`src/rtl/vrf_pkg.sv`:
```
// Shared vector register file types: lane geometry, register index and writeback request.
package vrf_pkg;

    localparam int LANES = 16;
    localparam int WIDTH = 32;

    typedef logic [3:0] reg_idx_t;
    typedef logic [LANES-1:0][WIDTH-1:0] lane_vec_t;

    typedef struct packed {
        reg_idx_t  reg_idx;
        logic      vs;
        lane_vec_t data;
    } wb_req_t;

    localparam reg_idx_t PC_REG = 4'd15;

endpackage

```
`src/rtl/regfile_wb_sched_if.sv`:
```
// Writeback request bus from the two requesters (0 = ALU, 1 = load unit) to the scheduler.
interface regfile_wb_sched_if;
    import vrf_pkg::*;

    logic [1:0] req_valid;
    logic [1:0] req_ready;
    reg_idx_t   req_reg [2];
    logic [1:0] req_vs;
    lane_vec_t  req_data [2];

    modport master (output req_valid, req_reg, req_vs, req_data, input req_ready);
    modport slave  (input req_valid, req_reg, req_vs, req_data, output req_ready);
endinterface

```
`src/rtl/wb_scoreboard.sv`:
```
// Pending-write scoreboard: one bit per scalar/vector register, set on reserve, cleared on writeback.
module wb_scoreboard #(
    parameter int NREG = 16
) (
    input  logic               clk,
    input  logic               rst,
    input  logic               rsv_valid,
    input  vrf_pkg::reg_idx_t  rsv_reg,
    input  logic               rsv_vs,
    input  logic               clr_valid,
    input  vrf_pkg::reg_idx_t  clr_reg,
    input  logic               clr_vs,
    input  vrf_pkg::reg_idx_t  q_reg [3],
    input  logic [2:0]         q_vs,
    output logic               hazard
);
    import vrf_pkg::*;

    logic [NREG-1:0] sca_q, sca_d;
    logic [NREG-1:0] vec_q, vec_d;

    // Reserve is applied after clear so a newer outstanding write keeps its bit set.
    always_comb begin
        sca_d = sca_q;
        vec_d = vec_q;
        if (clr_valid) begin
            if (clr_vs) vec_d[clr_reg] = 1'b0;
            else        sca_d[clr_reg] = 1'b0;
        end
        if (rsv_valid) begin
            if (rsv_vs)                  vec_d[rsv_reg] = 1'b1;
            else if (rsv_reg != PC_REG)  sca_d[rsv_reg] = 1'b1;
        end
    end

    always_comb begin
        hazard = 1'b0;
        for (int i = 0; i < 3; i++) begin
            hazard = hazard | (q_vs[i] ? vec_q[q_reg[i]] : sca_q[q_reg[i]]);
        end
    end

    always_ff @(posedge clk) begin
        if (!rst) begin
            sca_q <= '0;
            vec_q <= '0;
        end else begin
            sca_q <= sca_d;
            vec_q <= vec_d;
        end
    end

endmodule

```
`src/rtl/regfile_wb_sched.sv`:
```
// Writeback scheduler: round-robin share of the register file write port between ALU and load unit,
// registered write controls, r15 protection and the pending-write scoreboard.
module regfile_wb_sched #(
    parameter int LANES = vrf_pkg::LANES,
    parameter int WIDTH = vrf_pkg::WIDTH,
    parameter int NREG  = 16
) (
    input  logic                clk,
    input  logic                rst,
    regfile_wb_sched_if.slave   wb,
    input  logic                rsv_valid,
    input  vrf_pkg::reg_idx_t   rsv_reg,
    input  logic                rsv_vs,
    input  vrf_pkg::reg_idx_t   q_reg [3],
    input  logic [2:0]          q_vs,
    output logic                hazard,
    output logic                we3,
    output vrf_pkg::reg_idx_t   ra3,
    output logic                selec_v_s_w,
    output vrf_pkg::lane_vec_t  wd3,
    output logic                err_r15
);
    import vrf_pkg::reg_idx_t;
    import vrf_pkg::lane_vec_t;
    import vrf_pkg::wb_req_t;
    import vrf_pkg::PC_REG;

    logic [1:0]       grant;
    logic             xfer, gsel, pc_drop;
    wb_req_t          sel;
    logic [WIDTH-1:0] scalar_lane;

    logic      last_q, last_d;
    logic      we3_q, we3_d;
    logic      vs_q, vs_d;
    logic      err_q, err_d;
    reg_idx_t  ra3_q, ra3_d;
    lane_vec_t wd3_q, wd3_d;

    // On a tie the requester that did not win last time is granted.
    always_comb begin
        case (wb.req_valid)
            2'b01:   grant = 2'b01;
            2'b10:   grant = 2'b10;
            2'b11:   grant = last_q ? 2'b01 : 2'b10;
            default: grant = 2'b00;
        endcase
        xfer        = |grant;
        gsel        = grant[1];
        sel.reg_idx = wb.req_reg[gsel];
        sel.vs      = wb.req_vs[gsel];
        sel.data    = wb.req_data[gsel];
        scalar_lane = sel.data[LANES-1];
        pc_drop     = xfer && !sel.vs && (sel.reg_idx == PC_REG);
    end

    // A dropped r15 write still drains the requester but leaves the write port untouched.
    always_comb begin
        last_d = xfer ? gsel : last_q;
        we3_d  = xfer && !pc_drop;
        ra3_d  = ra3_q;
        vs_d   = vs_q;
        wd3_d  = wd3_q;
        if (we3_d) begin
            ra3_d = sel.reg_idx;
            vs_d  = sel.vs;
            wd3_d = sel.vs ? sel.data : '0;
            wd3_d[LANES-1] = scalar_lane;
        end
        err_d = err_q | pc_drop;
    end

    always_ff @(posedge clk) begin
        if (!rst) begin
            last_q <= 1'b1;
            we3_q  <= 1'b0;
            ra3_q  <= '0;
            vs_q   <= 1'b0;
            wd3_q  <= '0;
            err_q  <= 1'b0;
        end else begin
            last_q <= last_d;
            we3_q  <= we3_d;
            ra3_q  <= ra3_d;
            vs_q   <= vs_d;
            wd3_q  <= wd3_d;
            err_q  <= err_d;
        end
    end

    assign wb.req_ready  = grant;
    assign we3           = we3_q;
    assign ra3           = ra3_q;
    assign selec_v_s_w   = vs_q;
    assign wd3           = wd3_q;
    assign err_r15       = err_q;

    wb_scoreboard #(.NREG(NREG)) u_scoreboard (
        .clk       (clk),
        .rst       (rst),
        .rsv_valid (rsv_valid),
        .rsv_reg   (rsv_reg),
        .rsv_vs    (rsv_vs),
        .clr_valid (we3_q),
        .clr_reg   (ra3_q),
        .clr_vs    (vs_q),
        .q_reg     (q_reg),
        .q_vs      (q_vs),
        .hazard    (hazard)
    );

endmodule

```
`src/flat_wrapper.sv`:
```
// flat-port wrapper written by rule: the top's interface ports become plain ports
module regfile_wb_sched_flat import vrf_pkg::reg_idx_t; import vrf_pkg::lane_vec_t; import vrf_pkg::wb_req_t; import vrf_pkg::PC_REG;
#(
    parameter int LANES = vrf_pkg::LANES,
    parameter int WIDTH = vrf_pkg::WIDTH,
    parameter int NREG  = 16
)
  (clk, rst, rsv_valid, rsv_reg, rsv_vs, q_reg, q_vs, hazard, we3, ra3, selec_v_s_w, wd3, err_r15, wb_req_valid, wb_req_reg, wb_req_vs, wb_req_data, wb_req_ready);
  regfile_wb_sched_if wb_i ();
  input  logic clk;
  input  logic rst;
  input  logic rsv_valid;
  input  vrf_pkg::reg_idx_t rsv_reg;
  input  logic rsv_vs;
  input  vrf_pkg::reg_idx_t q_reg[3];
  input  logic [2:0] q_vs;
  output logic hazard;
  output logic we3;
  output vrf_pkg::reg_idx_t ra3;
  output logic selec_v_s_w;
  output vrf_pkg::lane_vec_t wd3;
  output logic err_r15;
  input wire logic [$bits(wb_i.req_valid)-1:0] wb_req_valid;
  input wire logic [$bits(wb_i.req_reg)-1:0] wb_req_reg;
  input wire logic [$bits(wb_i.req_vs)-1:0] wb_req_vs;
  input wire logic [$bits(wb_i.req_data)-1:0] wb_req_data;
  output wire logic [$bits(wb_i.req_ready)-1:0] wb_req_ready;
  assign wb_i.req_valid = wb_req_valid;
  assign wb_i.req_reg = {>>{wb_req_reg}};
  assign wb_i.req_vs = wb_req_vs;
  assign wb_i.req_data = {>>{wb_req_data}};
  assign wb_req_ready = wb_i.req_ready;
  regfile_wb_sched #(.LANES(LANES), .WIDTH(WIDTH), .NREG(NREG)) u_core (.clk(clk), .rst(rst), .wb(wb_i), .rsv_valid(rsv_valid), .rsv_reg(rsv_reg), .rsv_vs(rsv_vs), .q_reg(q_reg), .q_vs(q_vs), .hazard(hazard), .we3(we3), .ra3(ra3), .selec_v_s_w(selec_v_s_w), .wd3(wd3), .err_r15(err_r15));
endmodule
```
`config.mk`:
```
export PLATFORM = ihp-sg13g2
export DESIGN_NAME = regfile_wb_sched_flat
export DESIGN_NICKNAME = d
export VERILOG_FILES = /design/src/rtl/vrf_pkg.sv /design/src/rtl/regfile_wb_sched_if.sv /design/src/rtl/wb_scoreboard.sv /design/src/rtl/regfile_wb_sched.sv /design/src/flat_wrapper.sv
export SDC_FILE = /design/constraint.sdc
export NUM_CORES = 2
export LEC_CHECK = 0
export BUFFER_PORTS_ARGS = -buffer_cell sg13g2_buf_2
export CORE_AREA = 20 20 517 520
export DETAILED_ROUTE_END_ITERATION = 8
export DIE_AREA = 0 0 537 540
export PLACE_DENSITY_LB_ADDON = 0.3
export SLEW_MARGIN = 25
export SYNTH_ARGS = -nofsm -noshare
export SYNTH_HDL_FRONTEND = slang
export SYNTH_SLANG_ARGS = --single-unit
```
`constraint.sdc`:
```
create_clock -name clk -period 1.67 [get_ports clk]
set_input_delay 0.2505 -clock clk [delete_from_list [all_inputs] [get_ports clk]]
set_output_delay 0.2505 -clock clk [all_outputs]
set_load 0.02 [all_outputs]
```
---- Yosys cells after proc, flatten, opt, wreduce, memory -nomap -nowiden ----
Cells that the tools add are included.
storage, ports and cells
  bits in registers ....................... 552
  input port bits ......................... 1,059
  output and inout port bits .............. 522
  word-level logic and storage cells ...... 93
operators by class
  magnitude comparators ................... 9
  equal/unequal tests ..................... 5
  multiplexer cells ....................... 39
  bitwise logic cells ..................... 9
  reductions and logical operators ........ 8
operators by type and width
  kind                  number
  $mux W512             3
  $mux W480             1
  $mux W16              9
  $and A16 B16 Y16      2
  $or A16 B16 Y16       2
  $lt A4 B5 Y1 const B  5
  $bmux W1 S4           6
  $not A16 Y16          1
  $mux W1               13
  $mux W4               3
  $demux W1 S4          2
  $ge A4 B1 Y1 const B  2
  $pmux W2 S3           1
  $logic_and A1 B1 Y1   5
  $eq A2 B2 Y1 const B  2
  $eq A4 B4 Y1 const B  1
  $ne A4 B4 Y1 const B  1
  $or A1 B1 Y1          3
  $eq A2 B1 Y1 const B  1
  $ge A2 B2 Y1 const B  1
  $logic_not A1 Y1      2
  $lt A1 B2 Y1 const B  1
  $mux W2               1
  $not A1 Y2            1
  $reduce_or A2 Y1      1

---- Logic depth before layout (Yosys ltp) ----
  depth after elaboration ................. 12
  gate-level depth with buffers ........... 14

---- By module ----
From an unflattened synthesis, not the netlist that was laid out.
second synthesis, totals
  cells, all modules ...................... 3,113
  area, all modules ....................... 57,025.6 µm²
by module, submodules not included
  module            times used  cells each  area each (µm²)  sequential area each (µm²)
  regfile_wb_sched  1           2,859       52,641.2         25,474.2
  wb_scoreboard     1           254         4,384.4          1,567.6

---- Worst setup path after synthesis ----
OpenSTA, ideal clock, no wires.
  kind .................................... in2reg
  start ................................... input wb_req_valid[0]
  end ..................................... register u_core.wd3_q, in the netlist u_core.wd3[168]
  setup time .............................. 0.127 ns
  arrival time ............................ 1.435 ns
  data required time ...................... 1.543 ns
  path slack .............................. 0.108 ns
  stages .................................. 14
  path buffers ............................ 8
  cells stage by stage .................... buf_4 -> and2_1 -> buf_2 -> nor2_2 -> buf_8 -> mux2_2 -> nand4_1 -> buf_4 -> and2_1 -> buf_4 -> buf_8 -> buf_16 -> buf_8 -> o21ai_1
on the way
  longest elaborated chain between the ends .. 10
RTL lines
  item                                          RTL line                                        source
  from (decl)                                   flat_wrapper.sv:23                              input wire logic [$bits(wb_i.req_valid)-1:0] wb_req_valid;
  $eq A2 B2 Y1 or $eq A2 B1 Y1 (tied branches)  regfile_wb_sched.sv:42                          case (wb.req_valid)
  $pmux W2 S3 *                                 regfile_wb_sched.sv:42
  $not A1 Y2 (not written as such)              regfile_wb_sched.sv:50, regfile_wb_sched.sv:52
  $mux W4 (not written as such) (3 in a row)    regfile_wb_sched.sv:50                          sel.reg_idx = wb.req_reg[gsel];
  $eq A4 B4 Y1                                  regfile_wb_sched.sv:54                          pc_drop = xfer && !sel.vs && (sel.reg_idx == PC_REG);
  $logic_and A1 B1 Y1                           regfile_wb_sched.sv:54
  $logic_not A1 Y1                              regfile_wb_sched.sv:60                          we3_d = xfer && !pc_drop;
  $logic_and A1 B1 Y1                           regfile_wb_sched.sv:60
  to (signal assigned)                          regfile_wb_sched.sv:86                          wd3_q <= wd3_d;
  to (decl)                                     regfile_wb_sched.sv:38                          lane_vec_t wd3_q, wd3_d;
Mark *: on every way between the ends. The rest lies on a longest branch, timed or not. The select of a mux whose other input is x is not followed.
A chain may end at the register's enable or synchronous reset.

---- Worst setup path in the final report ----
  start ................................... register u_core.u_scoreboard.sca_q[15]
  end ..................................... output hazard
on the way
  longest elaborated chain between the ends .. 5
RTL lines
  item                           RTL line             source
  from (decl)                    wb_scoreboard.sv:19  logic [NREG-1:0] sca_q, sca_d;
  from (signal assigned)         wb_scoreboard.sv:45  sca_q <= '0;
  from (signal assigned)         wb_scoreboard.sv:48  sca_q <= sca_d;
  $bmux W1 S4                    wb_scoreboard.sv:39  hazard = hazard | (q_vs[i] ? vec_q[q_reg[i]] : sca_q[q_reg[i]]);
  $mux W1 (not written as such)  wb_scoreboard.sv:39
  $mux W1                        wb_scoreboard.sv:39
  $or A1 B1 Y1                   wb_scoreboard.sv:39
  $or A1 B1 Y1 *                 wb_scoreboard.sv:39
  to (decl)                      flat_wrapper.sv:17   output logic hazard;
Marks and branches as above.

==> impl_metrics.json <==
{
  "hold_viol": 0,
  "io_pins": 1581,
  "report.power.total_w": 0.03859,
  "critPathKind": "reg2out",
  "status": "finished, violations left",
  "route.detailed.vias_per_inst": 5.829,
  "setup-violations-final": 0,
  "fin_skew_ns": 0.01421,
  "dpl.cell_count": 5740,
  "floorplan.initialDensity_pct": 23.10,
  "clock_latency_ns": 0.36,
  "maxCapViolCount": 0,
  "crit_slowest_cell": "or4_1",
  "synth-seq-cells": 552,
  "nFillCells": 15860,
  "yosysSeqAreaShare_pct": 47.58,
  "cp_max_fo": 4,
  "ys_top_cells_by_area": "dfrbpq_1 (48%), mux2_1 (17%), nand4_1 (9.9%)",
  "cts-htree-levels": 4,
  "cts.clk_slew.worst_paths_ns": 0.03,
  "num_vias": 34270,
  "ant_nets": 0,
  "synth_cells": 3236,
  "final_cells": 5879,
  "p_per_area_nw_per_um2": 443.6,
  "synth.distinct_cells": 30,
  "max_freq_ghz": 0.6096,
  "worstPathCellList": "mux4_1 > mux2_1 > nand3_1 > nand4_1 > or4_1 > buf_8",
  "routed_wl_um": 262700,
  "netlist_area_um2": 56840,
  "finalCriticalPeriod_ns": 1.640,
  "drive_above_1_share_pct": 36.21,
  "multi_input_area_um2": 26050,
  "dieArea_um2": 290000,
  "holdCritPathClass": "in2reg",
  "core-area_um2": 246000,
  "worstPathArrival_ns": 1.39,
  "diodes": 0,
  "tns_ns": 0,
  "seq_area_um2": 27080,
  "track_usage_pct": 11.09,
  "max_stage_delay_ns": 0.24,
  "start_kind": "flop",
  "grt_pass1_wl_um": 341700,
  "cts_tree": "built",
  "critPathTopFamily": "simple AND/OR/NAND/NOR gates",
  "io_buffers": 1580,
  "irDropWorstVdd_uv": 35940,
  "synth_top_cell_by_area": "dfrbpq_1",
  "drt-pass1-iter-count": 5,
  "grt_max_degree": 17,
  "critPathBufInv": 1,
  "drv_fanout": 1,
  "die_h_um": 540,
  "nNetsFinal": 6929,
  "drc_errors": 0,
  "final_cell_area_um2": 86980,
  "violations": "fanout limit",
  "nWellTaps": 0,
  "antenna_found_initial": 8,
  "rsz0062_at_grt": "true",
  "rows": 131,
  "relSlewSlack_pct": 81.88,
  "cts_buffers": 86,
  "worst_pin_slew_ns": 0.4542,
  "die_w_um": 537,
  "avgSynthCellArea_um2": 17.56,
  "drt-initial-drc-count": 2142,
  "finalCritPeriodShare_pct": 98.22,
  "synthToLayoutAreaGrowth_pct": 53.03,
  "wire_per_inst_um": 44.69,
  "grt_pass1_vias": 35030,
  "overflow": 0,
  "ctsRootBufferMaster": "buf_16",
  "gp_congestion": 0.6874,
  "cts_buffer_depth": 3,
  "synthFlopType": "dfrbpq_1",
  "synth_warnings": 1,
  "clkSinkCount": 552,
  "critPathRequiredTime_ns": 1.42,
  "dp_hpwl_um": 231700,
  "netlist.area_leader.share_pct": 47.58,
  "leakagePower_nw": 10550,
  "slew_viol_final": 0,
  "end_kind": "output pin",
  "dpl-instance-area_um2": 79270
}
==> cell usage after synthesis (all sizes together), types with 4 or more instances <==
cell type    n
nor2b        6
inv         14
mux4        20
and2         5
nor3         7
and3         4
dfrbpq     552
nand3        5
nand2      556
buf        383
nand2b      11
o21ai      528
a21oi       10
nor2        52
a22oi       35
mux2       523
nand4      517
==> cells in the final DEF, fill, tap and decap left out, drive strengths merged, types with 2 or more instances in the layout <==
master     n
buf     2474
nand2    556
tiehi    552
dfrbpq   552
o21ai    528
mux2     523
nand4    517
nor2      52
a22oi     35
mux4      20
inv       14
nand2b    11
a21oi     10
nor3       7
nor2b      6
nand3      5
and2       5
and3       4
nor4       2
==> cell type report <==
cell class	count	area share, %
Multi-Input combinational cell	2286	29.95
Inverter	14	0.08761
Sequential cell	552	31.14
Tie cell	552	4.606
Clock buffer	97	5.059
Timing Repair Buffer	2378	29.16
==> report_power, final <==
part / internal (W) / switching, W
sequential: 0.0188 / 0.000378
clock: 0.00843 / 0.00449
combinational: 0.00314 / 0.00332
total: 0.0304 / 0.00818
==> worst register-to-register path: cells and delay by family, from the launching register on <==
family | cells | stage delay [ns]
muxes | 1 | 0.15
DFF | 1 | 0.19
buffers and inverters | 7 | 0.72
and+or+nand+nor | 3 | 0.41
AOI/OAI and AO/OA | 1 | 0.04
==> stage by stage <==
stage                     hold slack (ns)  util, %  worst slack [ns]
after CTS                         0.01107    34.21          -0.08282
after detailed placement           0.2841    32.22           -0.3878
after floorplan                    0.2679        -            0.1079
after global routing              0.03252    35.36           -0.1317
final                              0.1613    35.36           0.02970
after global placement             0.2807    32.19           -0.2156
==> logic make-up (layout without fill, tap and decap cells) <==
kind of cell    count (synthesis)  count (layout)  share of synthesized area, %
other cells                     1             552                       0.01277
buf+inv                       397            2489                         6.653
mux                           543             543                         18.04
compound gates                575             575                         9.304
simple gates                 1168            1168                         18.41
flops                         552             552                         47.58
==> layer usage <==
layer	global-route usage, %	wire [um]	vias up
Metal3	21.66	141000	834
Metal4	0.1928	5698	27
Metal1	-	-	17030
Metal2	22.45	115700	16380
Metal5	0	330	-
==> registers in the layout, indices dropped and copies added, names as in the netlist <==
signal and flops:
u_core.we3 1, u_core.err_r15 1, u_core.ra3 4, u_core.u_scoreboard.vec_q 16
u_core.u_scoreboard.sca_q 16, u_core.last_q 1, u_core.selec_v_s_w 1, u_core.wd3 512
==> repair_timing <==
| action | CTS | global route |
|---|---|---|
| hold buffers | 1 | 0 |
| cloned | 0 | 0 |
| setup buffers | 7 | 38 |
| endpoints found under the setup margin | 204 | 332 |
| hold endpoints to repair | 1 | 0 |
| pin swaps | 20 | 203 |
| gates resized for setup | 80 | 262 |
==> path summary, 6_finish.rpt <==
kind	start	endpoint	slack [ns]	cells past startpoint
setup / recovery	u_core.u_scoreboard.sca_q[15]	hazard	0.03	6
hold / removal	wb_req_reg[6]	u_core.ra3[2]	0.16	3
setup reg to reg	u_core.last_q	u_core.wd3[203]	0.03	12
hold reg to reg	u_core.wd3[317]	u_core.wd3[317]	0.29	2
No activity file was read; power rests on OpenSTA's default activity.
